==> config.mk <==
export PLATFORM = ihp-sg13g2
export DESIGN_NAME = ascon_byte_io
export DESIGN_NICKNAME = d
export VERILOG_FILES = /design/src/rtl/ascon_pkg.sv /design/src/rtl/ascon_state_shreg.sv /design/src/rtl/ascon_byte_io.sv
export SDC_FILE = /design/constraint.sdc
export NUM_CORES = 1
export LEC_CHECK = 0
export ABC_AREA = 1
export BUFFER_PORTS_ARGS = -buffer_cell sg13g2_buf_2
export CORE_UTILIZATION = 53
export CTS_CLUSTER_SIZE = 8
export DETAILED_ROUTE_END_ITERATION = 12
export HOLD_SLACK_MARGIN = 0.03
export MAX_ROUTING_LAYER = Metal4
export PLACE_DENSITY = 0.89
export SYNTH_ARGS = -nofsm -noshare
export SYNTH_HDL_FRONTEND = slang
export SYNTH_SLANG_ARGS = --single-unit
==> constraint.sdc <==
create_clock -name clk -period 1.5 [get_ports clk]
set_input_delay 0.3 -clock clk [delete_from_list [all_inputs] [get_ports clk]]
set_output_delay 0.3 -clock clk [all_outputs]
set_load 0.02 [all_outputs]
==> src/rtl/ascon_pkg.sv <==
// Shared types and sizes for the byte-serial Ascon state front/back end.
package ascon_pkg;

  localparam int STATE_BYTES = 40;
  localparam int WORD_W      = 64;
  localparam int STATE_W     = 320;

  typedef enum logic [1:0] {LOAD, START, WAIT, UNLOAD} state_e;

  // Update selector for the 320-bit state register
  typedef enum logic [1:0] {SH_HOLD, SH_LOAD, SH_CAPTURE, SH_ROTATE} sh_op_e;

endpackage

==> src/rtl/ascon_state_shreg.sv <==
// 320-bit Ascon state register: byte shift-in, permutation capture and byte rotate.
// ASCON_BYTE_IO_XOR_EN turns the shift-in into a sponge absorb (byte XORed into retained state).
module ascon_state_shreg
  import ascon_pkg::*;
(
  input  logic               clk,
  input  logic               rst,
  input  sh_op_e             op,
  input  logic [7:0]         in_byte,
  input  logic [STATE_W-1:0] cap,
  output logic [STATE_W-1:0] sh,
  output logic [7:0]         top_byte
);

  logic [STATE_W-1:0] sh_q;
  logic [STATE_W-1:0] sh_d;

  always_comb begin
    sh_d = sh_q;
    case (op)
`ifdef ASCON_BYTE_IO_XOR_EN
      SH_LOAD:    sh_d = {sh_q[STATE_W-9:0], sh_q[STATE_W-1 -: 8] ^ in_byte};
`else
      SH_LOAD:    sh_d = {sh_q[STATE_W-9:0], in_byte};
`endif
      SH_CAPTURE: sh_d = cap;
      SH_ROTATE:  sh_d = {sh_q[STATE_W-9:0], sh_q[STATE_W-1 -: 8]};
      default:    sh_d = sh_q;
    endcase
  end

  always_ff @(posedge clk) begin
    if (rst) sh_q <= '0;
    else     sh_q <= sh_d;
  end

  assign sh       = sh_q;
  assign top_byte = sh_q[STATE_W-1 -: 8];

endmodule

==> src/rtl/ascon_byte_io.sv <==
// Byte-serial load/unload wrapper around the asconp permutation core.
// Optional sponge absorb on load is selected by ASCON_BYTE_IO_XOR_EN (default: plain overwrite).
module ascon_byte_io #(
  parameter int STATE_BYTES = 40,
  parameter int CNT_W       = 6
) (
  input  logic        clk,
  input  logic        rst,
  input  logic [7:0]  in_data,
  input  logic        in_valid,
  output logic        in_ready,
  output logic [7:0]  out_data,
  output logic        out_valid,
  input  logic        out_ready,
  output logic        perm_start,
  input  logic        perm_done,
  output logic [63:0] S_0,
  output logic [63:0] S_1,
  output logic [63:0] S_2,
  output logic [63:0] S_3,
  output logic [63:0] S_4,
  input  logic [63:0] S_0_in,
  input  logic [63:0] S_1_in,
  input  logic [63:0] S_2_in,
  input  logic [63:0] S_3_in,
  input  logic [63:0] S_4_in,
  output logic        busy
);

  import ascon_pkg::*;

  localparam logic [CNT_W-1:0] CNT_LAST = CNT_W'(STATE_BYTES - 1);

  state_e             state_q, state_d;
  logic [CNT_W-1:0]   cnt_q, cnt_d;
  logic               in_ready_q, in_ready_d;
  logic               out_valid_q, out_valid_d;
  logic               perm_start_q, perm_start_d;
  logic               busy_q, busy_d;
  sh_op_e             sh_op;
  logic [STATE_W-1:0] sh;
  logic               in_fire;
  logic               out_fire;

  assign in_fire  = in_valid & in_ready_q;
  assign out_fire = out_valid_q & out_ready;

  always_comb begin
    state_d = state_q;
    cnt_d   = cnt_q;
    sh_op   = SH_HOLD;
    case (state_q)
      LOAD: begin
        if (in_fire) begin
          sh_op = SH_LOAD;
          if (cnt_q == CNT_LAST) begin
            cnt_d   = '0;
            state_d = START;
          end else begin
            cnt_d = cnt_q + 1'b1;
          end
        end
      end
      START: state_d = WAIT;
      // perm_done is only honoured here, never in START
      WAIT: begin
        if (perm_done) begin
          sh_op   = SH_CAPTURE;
          state_d = UNLOAD;
        end
      end
      UNLOAD: begin
        if (out_fire) begin
          sh_op = SH_ROTATE;
          if (cnt_q == CNT_LAST) begin
            cnt_d   = '0;
            state_d = LOAD;
          end else begin
            cnt_d = cnt_q + 1'b1;
          end
        end
      end
      default: state_d = LOAD;
    endcase

    // Outputs are registered versions of the next-state decode
    in_ready_d   = (state_d == LOAD);
    out_valid_d  = (state_d == UNLOAD);
    perm_start_d = (state_d == START);
    busy_d       = (state_d == START) || (state_d == WAIT);
  end

  always_ff @(posedge clk) begin
    if (rst) begin
      state_q      <= LOAD;
      cnt_q        <= '0;
      in_ready_q   <= 1'b1;
      out_valid_q  <= 1'b0;
      perm_start_q <= 1'b0;
      busy_q       <= 1'b0;
    end else begin
      state_q      <= state_d;
      cnt_q        <= cnt_d;
      in_ready_q   <= in_ready_d;
      out_valid_q  <= out_valid_d;
      perm_start_q <= perm_start_d;
      busy_q       <= busy_d;
    end
  end

  ascon_state_shreg u_shreg (
    .clk      (clk),
    .rst      (rst),
    .op       (sh_op),
    .in_byte  (in_data),
    .cap      ({S_0_in, S_1_in, S_2_in, S_3_in, S_4_in}),
    .sh       (sh),
    .top_byte (out_data)
  );

  assign S_0        = sh[319:256];
  assign S_1        = sh[255:192];
  assign S_2        = sh[191:128];
  assign S_3        = sh[127:64];
  assign S_4        = sh[63:0];
  assign in_ready   = in_ready_q;
  assign out_valid  = out_valid_q;
  assign perm_start = perm_start_q;
  assign busy       = busy_q;

endmodule
Yosys cells after proc, flatten, opt, wreduce, memory -nomap -nowiden
Cells that the tools add are included.
{"block": "op_classes", "n_reduce_logical": 6, "n_eq_ne": 12, "muxes": 15, "n_bitwise": 2, "addsub": 1}
{"cell": "$pmux 320 s3", "n": 1}
{"cell": "$mux 6", "n": 3}
{"cell": "$mux 2", "n": 7}
{"cell": "$eq 2x2->1 const B", "n": 6}
{"cell": "$pmux 6 s2", "n": 1}
{"cell": "$pmux 2 s4", "n": 1}
{"cell": "$add 6x1->6 const B", "n": 1}
{"cell": "$eq 2x1->1 const B", "n": 3}
{"cell": "$eq 6x6->1 const B", "n": 1}
{"cell": "$pmux 2 s3", "n": 1}
{"cell": "$logic_not 2->1", "n": 2}
{"cell": "$ne 2x2->1 const B", "n": 2}
{"cell": "$reduce_and 3->1", "n": 1}
{"cell": "$reduce_bool 3->1", "n": 1}
{"cell": "$and 1x1->1", "n": 2}
{"cell": "$reduce_bool 2->1", "n": 1}
{"cell": "$logic_or 1x1->1", "n": 1}
{"cell": "$mux 1", "n": 1}
{"block": "word_totals", "in_bits": 333, "elab_cells": 43, "output_inout_bits": 332, "reg_bits": 332}

Longest topological paths before layout
Gate-level depths: netlist (run 1).
{"block": "depth", "word_depth": 6, "depth_mapped": 12, "mapped_depth_nobuf": 9}

Hierarchy
Synthesis (run 1) repeated with hierarchy kept, for this count alone.
{"block": "unflattened", "hier_cells": 2530, "hier_area_um2": 37572.6}
{"mod": "ascon_state_shreg", "instances": 1, "seq_area_each_um2": 15676.4, "area_each_um2": 36478.5, "cells_per_inst": 2457}
{"mod": "ascon_byte_io", "instances": 1, "seq_area_each_um2": 587.9, "area_each_um2": 1094.1, "cells_per_inst": 73}

Worst setup path after synthesis (run 1)
Ideal clock, no wire load.
{"block": "synth_path", "kind": "input -> register", "start": "in perm_done", "end": "reg u_shreg.sh_q[278] (netlist: u_shreg.sh[278])", "slack_ps": 221, "setup_time_ps": 126, "path_stages": 12, "t_required_ps": 1374, "arrival_ps": 1153, "path_buffers": 6, "cell_sequence": "nand2_2 > nor2_2 > buf_8 > nor2_2 > buf_8 > nand2_2 > buf_16 > buf_16 > buf_16 > buf_16 > o21ai_1 > nor2_2"}
{"block": "synth_between", "elab_chain_cells": 4, "elab_cells_between_ends": 7, "cone_classes": "3 x eq/ne; 3 x mux; 1 x reduce/logical"}
{"item": "from (decl)", "line": "ascon_byte_io.sv:16", "rtl": "input logic perm_done,"}
{"item": "$mux 2 (*)", "line": "ascon_byte_io.sv:67", "rtl": "if (perm_done) begin"}
{"item": "$pmux 2 s3 (*)", "line": "ascon_byte_io.sv:52", "rtl": "case (state_q)"}
{"item": "$eq 2x2->1 / $eq 2x1->1 (equally long branches)", "line": "ascon_state_shreg.sv:20", "rtl": "case (op)"}
{"item": "$pmux 320 s3 / $reduce_bool 3->1 (equally long branches)"}
{"item": "to (signal assigned)", "line": "ascon_state_shreg.sv:33", "rtl": "if (rst) sh_q <= '0;"}
{"item": "to (signal assigned)", "line": "ascon_state_shreg.sv:34", "rtl": "else sh_q <= sh_d;"}
{"item": "to (decl)", "line": "ascon_state_shreg.sv:15", "rtl": "logic [STATE_W-1:0] sh_q;"}
Every way passes the cells marked *; elsewhere a longest branch is shown, timed or not.
A chain may end at the register's enable or synchronous reset.

Final worst setup path (run 1)
{"block": "layout_path", "start": "reg state_q[1]", "end": "reg u_shreg.sh_q[89] (netlist: u_shreg.sh[89])"}
{"block": "layout_between", "elab_chain_cells": 4, "elab_cells_between_ends": 9, "cone_classes": "5 x eq/ne; 2 x mux; 2 x reduce/logical"}
{"item": "from (decl)", "line": "ascon_byte_io.sv:34", "rtl": "state_e state_q, state_d;"}
{"item": "from (signal assigned)", "line": "ascon_byte_io.sv:102", "rtl": "state_q <= state_d;"}
{"item": "$eq 2x2->1 / $logic_not 2->1 (equally long branches)", "line": "ascon_byte_io.sv:52"}
{"item": "$pmux 2 s3 (*)", "line": "ascon_byte_io.sv:52"}
{"item": "$eq 2x2->1 / $eq 2x1->1 (equally long branches)", "line": "ascon_state_shreg.sv:20"}
{"item": "$pmux 320 s3 / $reduce_bool 3->1 (equally long branches)"}
Marked as above.

==> results.py, run 1 <==
metrics = {
    "routing": {
        "via_count": 19800,
        "wl_mm": 96.2,
        "drtPass1Iterations": 5,
        "via_per_inst": 5.82,
        "drtIter0Drc": 1749,
        "wl_metal3_mm": 42.0,
        "wl_metal2_mm": 47.5,
        "postRouteAntennaNets": 0,
        "route.detailed.drc": 0,
        "metal4_length_mm": 6.65,
        "wl_per_cell_um": 28.3,
    },
    "clock_network": {
        "path_clk_slew_ns": 0.03,
        "clk_path_buf_depth": 3,
        "numCtsBuffers": 51,
        "h-tree-depth": 3,
        "cts_tree": "done",
        "clock_latency_ns": 0.32,
        "cts_hold_buf": 0,
        "cts_root_buffer": "buf_8",
        "cts_sinks": 332,
    },
    "setup_path": {
        "slowest_delay_ns": 0.21,
        "path_class": "reg -> reg",
        "required_ns": 1.69,
        "crit_path_frequent_cell": "buf_2",
        "crit_fanout": 8,
        "arrival_ns": 1.60,
        "critPathCaptureType": "register",
        "path_cells": "nand2_2, nor2_2, buf_4, buf_8, buf_16, buf_2, buf_2, nand2_1, nand3_1, o21ai_1, nor2_1",
        "start_kind": "register",
        "cp_slowest_cell": "dfrbpq_1",
    },
    "global_routing": {
        "antenna_found_initial": 0,
        "grt_pass1_vias": 19300,
        "grt_usage_pct": 20.4,
        "grt_pass1_wl_mm": 141,
        "grt_max_degree": 9,
        "grt_overflow": 0,
    },
    "yosys": {
        "synth_top_area_share_pct": 49.1,
        "synthCells": 2192,
        "yosysWarnings": 1,
        "ys_seq_area_share_pct": 49.1,
        "postSynthAreaPerCell_um2": 15.1,
        "synth_area_mm2": 0.0332,
        "ys_ff_latch": 332,
        "synth_top_area_cell": "dfrbpq_1",
        "synthDistinctLibCells": 22,
        "synth.area.top_cells": "dfrbpq_1 (49%), nand2_1 (14%), o21ai_1 (8.9%), nand3_1 (8.4%), nor2_1 (6.8%)",
    },
    "cells_and_area": {
        "fin_area_mm2": 0.0439,
        "area_growth_pct": 32.3,
        "finalNetCount": 3724,
        "mostFrequentLayoutCell": "buf_2",
        "finalNonFillerCells": 3396,
        "drive_gt1_share_pct": 25.1,
        "n_antenna_cell": 0,
        "multi_input_area_mm2": 0.0132,
        "fill_cells": 2736,
        "regArea_mm2": 0.0163,
        "layout_common_cells": "buf_2 (729), nand2_1 (627), dfrbpq_1 (332), tiehi (332), o21ai_1 (327)",
    },
    "pwr": {
        "leakage_uw": 1.43,
        "powerDensity_mw_per_mm2": 524,
        "peakVddDrop_v": 0.0158,
    },
    "sta": {
        "tns_ns": 0,
        "timing.fmax_mhz": 710,
        "period_needed_ns": 1.41,
        "fin_crit_sh_pct": 93.9,
        "drv_fanout": 0,
        "hold_viol": 0,
        "tightest_slew_ns": 0.218,
        "timing.slew.headroom_pct": 91.3,
        "setup_violations": 0,
        "clock_skew_ns": 0.0135,
        "drv_slew": 0,
    },
    "placement": {
        "dp_cells": 3337,
        "dp_hpwl_mm": 78.8,
        "place_area_mm2": 0.0414,
        "place.gp.congestion": 0.816,
        "portBuffers": 664,
    },
    "run_status": {
        "status": "completed",
    },
    "run": {
        "drv_cap": 0,
    },
    "die": {
        "start_util_pct": 54.1,
        "design.die.area_mm2": 0.0813,
        "die_w_um": 285,
        "floorplan.rows": 65,
        "nWellTaps": 0,
        "core_mm2": 0.0613,
        "num_io_pins": 665,
        "die_y_um": 285,
    },
    "min_path": {
        "hp-class": "in -> reg",
    },
}
## cells in the mapped netlist
master	number
a21oi_1	38
a22oi_1	2
buf_1	95
buf_16	36
buf_2	14
buf_4	1
buf_8	43
dfrbpq_1	332
inv_1	26
inv_4	2
nand2_1	627
nand2_2	5
nand2b_1	2
nand3_1	307
nor2_1	310
nor2_2	13
nor2b_1	6
nor3_1	3
nor4_1	1
o21ai_1	327
tiehi	1
xnor2_1	1
## metal layers
metal | up-vias | GRT usage (%) | share of wire (%)
Metal1 | 9520 | - | -
Metal2 | 9238 | 37.0 | 49
Metal3 | 1017 | 22.9 | 44
Metal4 | 0 | 0.718 | 6.9
Metal5 | - | - | 0
## state kept, by name (all words and copies together), names as in the netlist
register,cells
busy,1
cnt_q,6
in_ready,1
out_valid,1
perm_start,1
state_q,2
u_shreg.sh,320
## path summary, 6_finish.rpt
path	startpoint	endpoint	slack, ns	cells after the start
worst max-delay path	state_q[1]	u_shreg.sh[89]	0.09	11
worst min-delay path	S_0_in[61]	u_shreg.sh[317]	0.20	3
worst max register to register	state_q[1]	u_shreg.sh[89]	0.09	11
worst min register to register	cnt_q[3]	cnt_q[3]	0.32	2
## stage by stage
| step | total power (µW) | setup WS [ns] | hold slack (ns) | util, % |
|---|---|---|---|---|
| final | 23000 | 0.0908 | 0.200 | 71.5 |
| after global routing | 23500 | -0.0203 | 0.178 | 71.5 |
| after CTS | 22900 | 0.0138 | 0.166 | 71.5 |
| after detailed placement | 15200 | -0.0832 | 0.300 | 67.5 |
| after global placement | 15200 | 0.0720 | 0.290 | 67.4 |
| after floorplan | 14300 | 0.221 | 0.276 | - |
## what timing repair did
action	in CTS	in global routing
resized for setup	0	5
setup buffers	0	2
setup endpoints to repair	0	24
## final cells by class
| class | instances | share of cell area (%) |
|---|---|---|
| inverter | 28 | 0.372 |
| timing repair buffer | 1004 | 21.4 |
| tie | 332 | 5.49 |
| clock buffer | 57 | 5.45 |
| sequential | 332 | 37.1 |
| multi-input combinational | 1642 | 30.2 |
| clock inverter | 1 | 0.0248 |
## worst max-delay path, delay by kind of cell (launching register included)
family                 cells  cell delay [ns]
buffers and inverters      5             0.58
flip-flops                 1             0.21
AND/OR/NAND/NOR            5             0.41
AO/OA/AOI/OAI              1             0.07
## cells by family after synthesis
kind of cell / Yosys count / synth area share (%)
AOI/OAI and AO/OA: 367 / 10.1
buffers and inverters: 217 / 11.0
xor gates and xnor gates: 1 / 0.0438
other: 1 / 0.0219
and+or+nand+nor: 1274 / 29.8
DFF: 332 / 49.1
## power by group
group          switching, µW  internal, µW
Sequential               349         12600
Combinational           1370           934
Clock                   2650          5070
No activity file was read; power rests on OpenSTA's default activity.
==> run 2: changes to the inputs <==
--- a/config.mk
+++ b/config.mk
@@ -7,12 +7,12 @@
 export LEC_CHECK = 0
 export ABC_AREA = 1
 export BUFFER_PORTS_ARGS = -buffer_cell sg13g2_buf_2
-export CORE_UTILIZATION = 53
+export CORE_UTILIZATION = 54
 export CTS_CLUSTER_SIZE = 8
 export DETAILED_ROUTE_END_ITERATION = 12
-export HOLD_SLACK_MARGIN = 0.03
-export MAX_ROUTING_LAYER = Metal4
+export HOLD_SLACK_MARGIN = 0.02
 export PLACE_DENSITY = 0.89
 export SYNTH_ARGS = -nofsm -noshare
 export SYNTH_HDL_FRONTEND = slang
+export SYNTH_HIERARCHICAL = 1
 export SYNTH_SLANG_ARGS = --single-unit
==> results.py, run 2 <==
metrics = {
    "placement": {
        "place.gp.congestion": 0.592,
        "portBuffers": 664,
        "place_area_mm2": 0.0464,
        "dp_hpwl_mm": 82.3,
        "dp_cells": 3677,
        "pre_cts_ws_ns": -0.187,
    },
    "clock_network": {
        "clk_path_buf_depth": 3,
        "cts_sinks": 332,
        "cts_tree": "done",
        "path_clk_slew_ns": 0.03,
        "numCtsBuffers": 51,
        "cts_root_buffer": "buf_8",
        "clock_latency_ns": 0.33,
        "h-tree-depth": 3,
    },
    "run_status": {
        "status": "completed",
    },
    "setup_path": {
        "required_ns": 1.72,
        "critPathCaptureType": "register",
        "crit_fanout": 8,
        "path_class": "reg -> reg",
        "start_kind": "register",
        "arrival_ns": 1.62,
    },
    "global_routing": {
        "grt_max_degree": 9,
        "grt_pass1_vias": 19800,
        "grt_overflow": 0,
        "grt_pass1_wl_mm": 148,
        "antenna_found_initial": 0,
        "grt_usage_pct": 14.2,
    },
    "yosys": {
        "yosysMostFrequentCell": "nand2_1",
        "postSynthAreaPerCell_um2": 14.9,
        "synthDistinctLibCells": 25,
        "synth.area.top_cells": "dfrbpq_1 (43%), nand2_1 (13%), nor2_2 (8.6%), nand2_2 (8.5%), nand3_1 (7.9%)",
        "synth_ff_type": "dfrbpq_1",
        "synth_top_area_share_pct": 43.3,
        "synthCells": 2530,
        "yosysWarnings": 4,
        "synth_top_area_cell": "dfrbpq_1",
        "ys_seq_area_share_pct": 43.3,
        "synth_common_cells": "nand2_1 (677), dfrbpq_1 (332), nand3_1 (328)",
        "ys_ff_latch": 332,
        "synth_area_mm2": 0.0376,
    },
    "die": {
        "start_util_pct": 54.7,
        "core_mm2": 0.0687,
        "floorplan.rows": 69,
        "nWellTaps": 0,
        "die_y_um": 299,
        "num_io_pins": 665,
        "design.die.area_mm2": 0.0893,
        "die_w_um": 299,
    },
    "sta": {
        "period_needed_ns": 1.41,
        "setup_violations": 0,
        "setup_ws_ns": 0.0931,
        "tightest_slew_ns": 0.264,
        "timing.slew.headroom_pct": 89.5,
        "drv_fanout": 0,
        "timing.fmax_mhz": 711,
        "drv_slew": 0,
        "fin_crit_sh_pct": 93.8,
        "clock_skew_ns": 0.00847,
        "hold_viol": 0,
    },
    "cells_and_area": {
        "mostFrequentLayoutCell": "buf_2",
        "n_antenna_cell": 0,
        "drive_gt1_share_pct": 39.3,
        "largest_register_ffs": 320,
        "finalNetCount": 4064,
        "area_growth_pct": 30.1,
        "layout_common_cells": "buf_2 (730), nand2_1 (676), dfrbpq_1 (332), tiehi (332), nand3_1 (328)",
        "finalNonFillerCells": 3736,
        "fin_area_mm2": 0.0489,
        "fill_cells": 3134,
    },
    "routing": {
        "wl_mm": 101,
        "route.detailed.drc": 0,
        "via_count": 20100,
        "drtPass1Iterations": 5,
        "metal4_length_mm": 5.26,
        "wl_metal2_mm": 51.5,
        "wl_metal3_mm": 43.9,
        "postRouteAntennaNets": 0,
        "drtIter0Drc": 1719,
        "via_per_inst": 5.39,
        "wl_per_cell_um": 27.0,
    },
    "pwr": {
        "leakage_uw": 1.62,
        "powerDensity_mw_per_mm2": 432,
        "peakVddDrop_v": 0.0129,
    },
    "run": {
        "drv_cap": 0,
    },
    "min_path": {
        "hp-class": "in -> reg",
    },
}
run 2: cell count changes in the layout (fill, tap and decap cells not counted), moves of 17 or more:
cell     delta
nor2b_1   +316
nor2_1    -270
nor2_2    +283
o21ai_1   -326
buf_4      +17
buf_1      -35
nand3_1    +21
nand2_1    +49
buf_8      +17
nand2_2   +291
a21oi_1    -26
run 2: cells by family after synthesis:
logic type / synth area share [%]
other cells: 0.0386
buf+inv: 9.39
simple gates: 47.0
compound gates: 0.314
flops: 43.3
run 2: path summary, 6_finish.rpt:
kind,from,slack [ns],end,cells after the start
min reg2reg,cnt_q[2],0.32,cnt_q[2],2
max reg2reg,state_q[1],0.09,u_shreg/sh[57],11
min,in_data[6],0.24,u_shreg/sh[6],5
max,state_q[1],0.09,u_shreg/sh[57],11
run 2: critical path: stages (launching register included):
cell	delay (ns)
dfrbpq_1	0.21
nand2_2	0.08
nor2_2	0.07
inv_2	0.05
nand2_2	0.09
buf_8	0.13
buf_2	0.14
buf_1	0.21
nand2_1	0.14
nand2_1	0.08
nor2b_1	0.05
nor2_2	0.04
run 2: metrics by stage:
| stage | TNS (ns) | utilization [%] | hold slack, ns | total power [µW] |
|---|---|---|---|---|
| CTS | 0 | 71.0 | 0.194 | 21100 |
| global placement | -0.0143 | 67.5 | 0.299 | 13400 |
| floorplan | 0 | - | 0.283 | 12900 |
| finish | 0 | 71.1 | 0.241 | 21100 |
| detailed placement | -2.52 | 67.5 | 0.311 | 13400 |
| global route | -0.00215 | 71.1 | 0.207 | 21500 |
run 2: layer usage:
| layer | part of all wire [%] | track usage (%) |
|---|---|---|
| Metal4 | 5.2 | 0.601 |
| Metal5 | 0.076 | 0 |
| Metal2 | 51 | 35.5 |
| Metal3 | 44 | 22.0 |
run 2: power by group:
group	switching [µW]	internal [µW]
clock	2690	5070
sequential	26.4	12000
combinational	746	531
run 2: timing repair:
| item | CTS | global route |
|---|---|---|
| hold buffers | 0 | 0 |
| setup buffers | 0 | 1 |
| pin swaps | 0 | 3 |
| gates cloned | 0 | 0 |
| endpoints found under the setup margin | 8 | 122 |
| gates resized for setup | 1 | 9 |
run 2: layout make-up:
type	count	area [µm²]	share of cell area, %
Sequential cell	332	16300	33.3
Multi-Input combinational cell	1982	17800	36.4
Inverter	26	163	0.334
Clock buffer	57	2390	4.89
Clock inverter	1	10.9	0.0223
Timing Repair Buffer	1006	9870	20.2
Tie cell	332	2410	4.93
==> run 3: changes to the inputs <==
--- a/config.mk
+++ b/config.mk
@@ -7,12 +7,12 @@
 export LEC_CHECK = 0
 export ABC_AREA = 1
 export BUFFER_PORTS_ARGS = -buffer_cell sg13g2_buf_2
-export CORE_UTILIZATION = 54
+export CORE_UTILIZATION = 53
 export CTS_CLUSTER_SIZE = 8
 export DETAILED_ROUTE_END_ITERATION = 12
 export HOLD_SLACK_MARGIN = 0.02
 export PLACE_DENSITY = 0.89
+export REMOVE_ABC_BUFFERS = 1
 export SYNTH_ARGS = -nofsm -noshare
 export SYNTH_HDL_FRONTEND = slang
-export SYNTH_HIERARCHICAL = 1
 export SYNTH_SLANG_ARGS = --single-unit
==> results.py, run 3 (same netlist as run 1, synthesis figures left out) <==
metrics = {
    "run_status": {
        "status": "completed",
    },
    "cells_and_area": {
        "drive_gt1_share_pct": 25.1,
        "n_antenna_cell": 0,
        "area_growth_pct": 32.2,
        "final_core_util_pct": 71.5,
        "finalNetCount": 3721,
        "largest_register_ffs": 320,
        "mostFrequentLayoutCell": "buf_2",
        "fill_cells": 2746,
        "layout_common_cells": "buf_2 (727), nand2_1 (627), tiehi (332)",
    },
    "die": {
        "nWellTaps": 0,
        "die_w_um": 285,
        "die_y_um": 285,
        "core_mm2": 0.0613,
        "num_io_pins": 665,
        "start_util_pct": 54.1,
        "floorplan.rows": 65,
        "design.die.area_mm2": 0.0813,
    },
    "sta": {
        "timing.fmax_mhz": 710,
        "drv_fanout": 0,
        "hold_ws_ns": 0.192,
        "setup_violations": 0,
        "period_needed_ns": 1.41,
        "timing.slew.headroom_pct": 91.0,
        "tightest_slew_ns": 0.227,
        "fin_crit_sh_pct": 93.9,
        "tns_ns": 0,
        "drv_slew": 0,
        "hold_viol": 0,
        "clock_skew_ns": 0.0150,
    },
    "routing": {
        "via_per_inst": 5.72,
        "wl_mm": 93.3,
        "via_count": 19400,
        "route.detailed.drc": 0,
        "postRouteAntennaNets": 0,
        "drtPass1Iterations": 5,
        "wl_per_cell_um": 27.5,
        "drtIter0Drc": 1481,
    },
    "global_routing": {
        "grtUsagemetal4_pct": 0.665,
        "busiest_layer": "Metal2",
        "metal2_usage_pct": 35.7,
        "grt_pass1_vias": 18800,
        "grt_max_degree": 9,
        "grt_overflow": 0,
        "use_metal3_pct": 22.4,
        "antenna_found_initial": 0,
        "grt_pass1_wl_mm": 137,
        "grt_usage_pct": 14.4,
    },
    "setup_path": {
        "cp_slowest_cell": "dfrbpq_2",
        "path_cells": "nand2_2, nor2_2, buf_1, nor2_2, nand2_2, buf_8, buf_8, buf_2, buf_1, buf_1, nand3_1, o21ai_1, nor2_1",
        "crit_path_frequent_cell": "buf_1",
        "path_class": "reg -> reg",
        "r2r-start": "state_q[1]",
        "cp_top_family": "buffers and inverters",
        "slowest_delay_ns": 0.20,
        "arrival_ns": 1.60,
        "critPathCaptureType": "register",
        "crit_fanout": 8,
        "start_kind": "register",
        "critPathLaunch": "state_q[1]",
        "rrSetupSlack_ns": 0.09,
        "required_ns": 1.69,
        "cp_num_buf_inv": 6,
    },
    "clock_network": {
        "cts_root_buffer": "buf_8",
        "cts_sinks": 332,
        "numCtsBuffers": 51,
        "cts_tree": "done",
        "clk_path_buf_depth": 3,
        "path_clk_slew_ns": 0.03,
        "clock_latency_ns": 0.32,
        "h-tree-depth": 3,
    },
    "pwr": {
        "leakage_uw": 1.43,
        "peakVddDrop_v": 0.0147,
        "powerDensity_mw_per_mm2": 523,
    },
    "min_path": {
        "hp-class": "in -> reg",
        "min_from": "S_0_in[56]",
    },
    "run": {
        "drv_cap": 0,
    },
    "placement": {
        "portBuffers": 664,
        "place.gp.congestion": 0.624,
        "dp_hpwl_mm": 75.8,
    },
}
==> run 3: cell count changes in the layout (fill, tap and decap cells not counted), moves of 9 or more <==
cell     delta
nand3_1    -21
nor2_2    -283
o21ai_1   +326
buf_4       -9
nor2b_1   -316
nand2_1    -49
buf_1      +34
a21oi_1    +26
nand2_2   -291
nor2_1    +270
buf_8      -29
==> run 3: cell type report <==
cell class | instances | area [µm²] | area share, %
Timing Repair Buffer | 1001 | 9360 | 21.4
Clock inverter | 1 | 10.9 | 0.0248
Sequential cell | 332 | 16300 | 37.1
Tie cell | 332 | 2410 | 5.50
Clock buffer | 57 | 2390 | 5.45
Inverter | 28 | 163 | 0.372
Multi-Input combinational cell | 1642 | 13200 | 30.2
==> run 3: power by group <==
group	switching, µW	internal [µW]
clock network	2670	5070
logic	1350	931
registers	336	12600
total	4360	18600
==> run 3: path summary, 6_finish.rpt <==
path / cells past startpoint / endpoint
worst max-delay path: 13 / u_shreg.sh[71]
worst min-delay path: 3 / u_shreg.sh[312]
worst max register to register: 13 / u_shreg.sh[71]
worst min register to register: 2 / cnt_q[3]
==> run 3: stage by stage <==
step	cell area [µm²]	cells	total power, µW	setup slack (ns)
after CTS	43800	3389	22900	0.00959
after detailed placement	41400	3331	15200	-0.134
after global routing	43800	3393	23500	-0.00723
after global placement	41300	3325	15100	-0.0252
after floorplan	32100	2334	14300	-6.27
final	43800	3393	22900	0.0917
==> run 3: worst reg2reg max path: cells and delay by family, from the launching register on <==
kind / cells / stage delay [ns]
compound gates: 1 / 0.09
flops: 1 / 0.20
buf+inv: 6 / 0.56
simple gates: 6 / 0.43
==> run 3: metal layers <==
layer / up-vias / wire length, µm
Metal5: - / 64
Metal4: 10 / 5470
Metal3: 923 / 41200
Metal2: 8950 / 46600
Metal1: 9511 / -
==> run 3: timing repair <==
item / CTS / global route
hold buffers: 0 / 0
setup buffers: 0 / 4
resized for setup: 0 / 9
endpoints found under the setup margin: 0 / 26
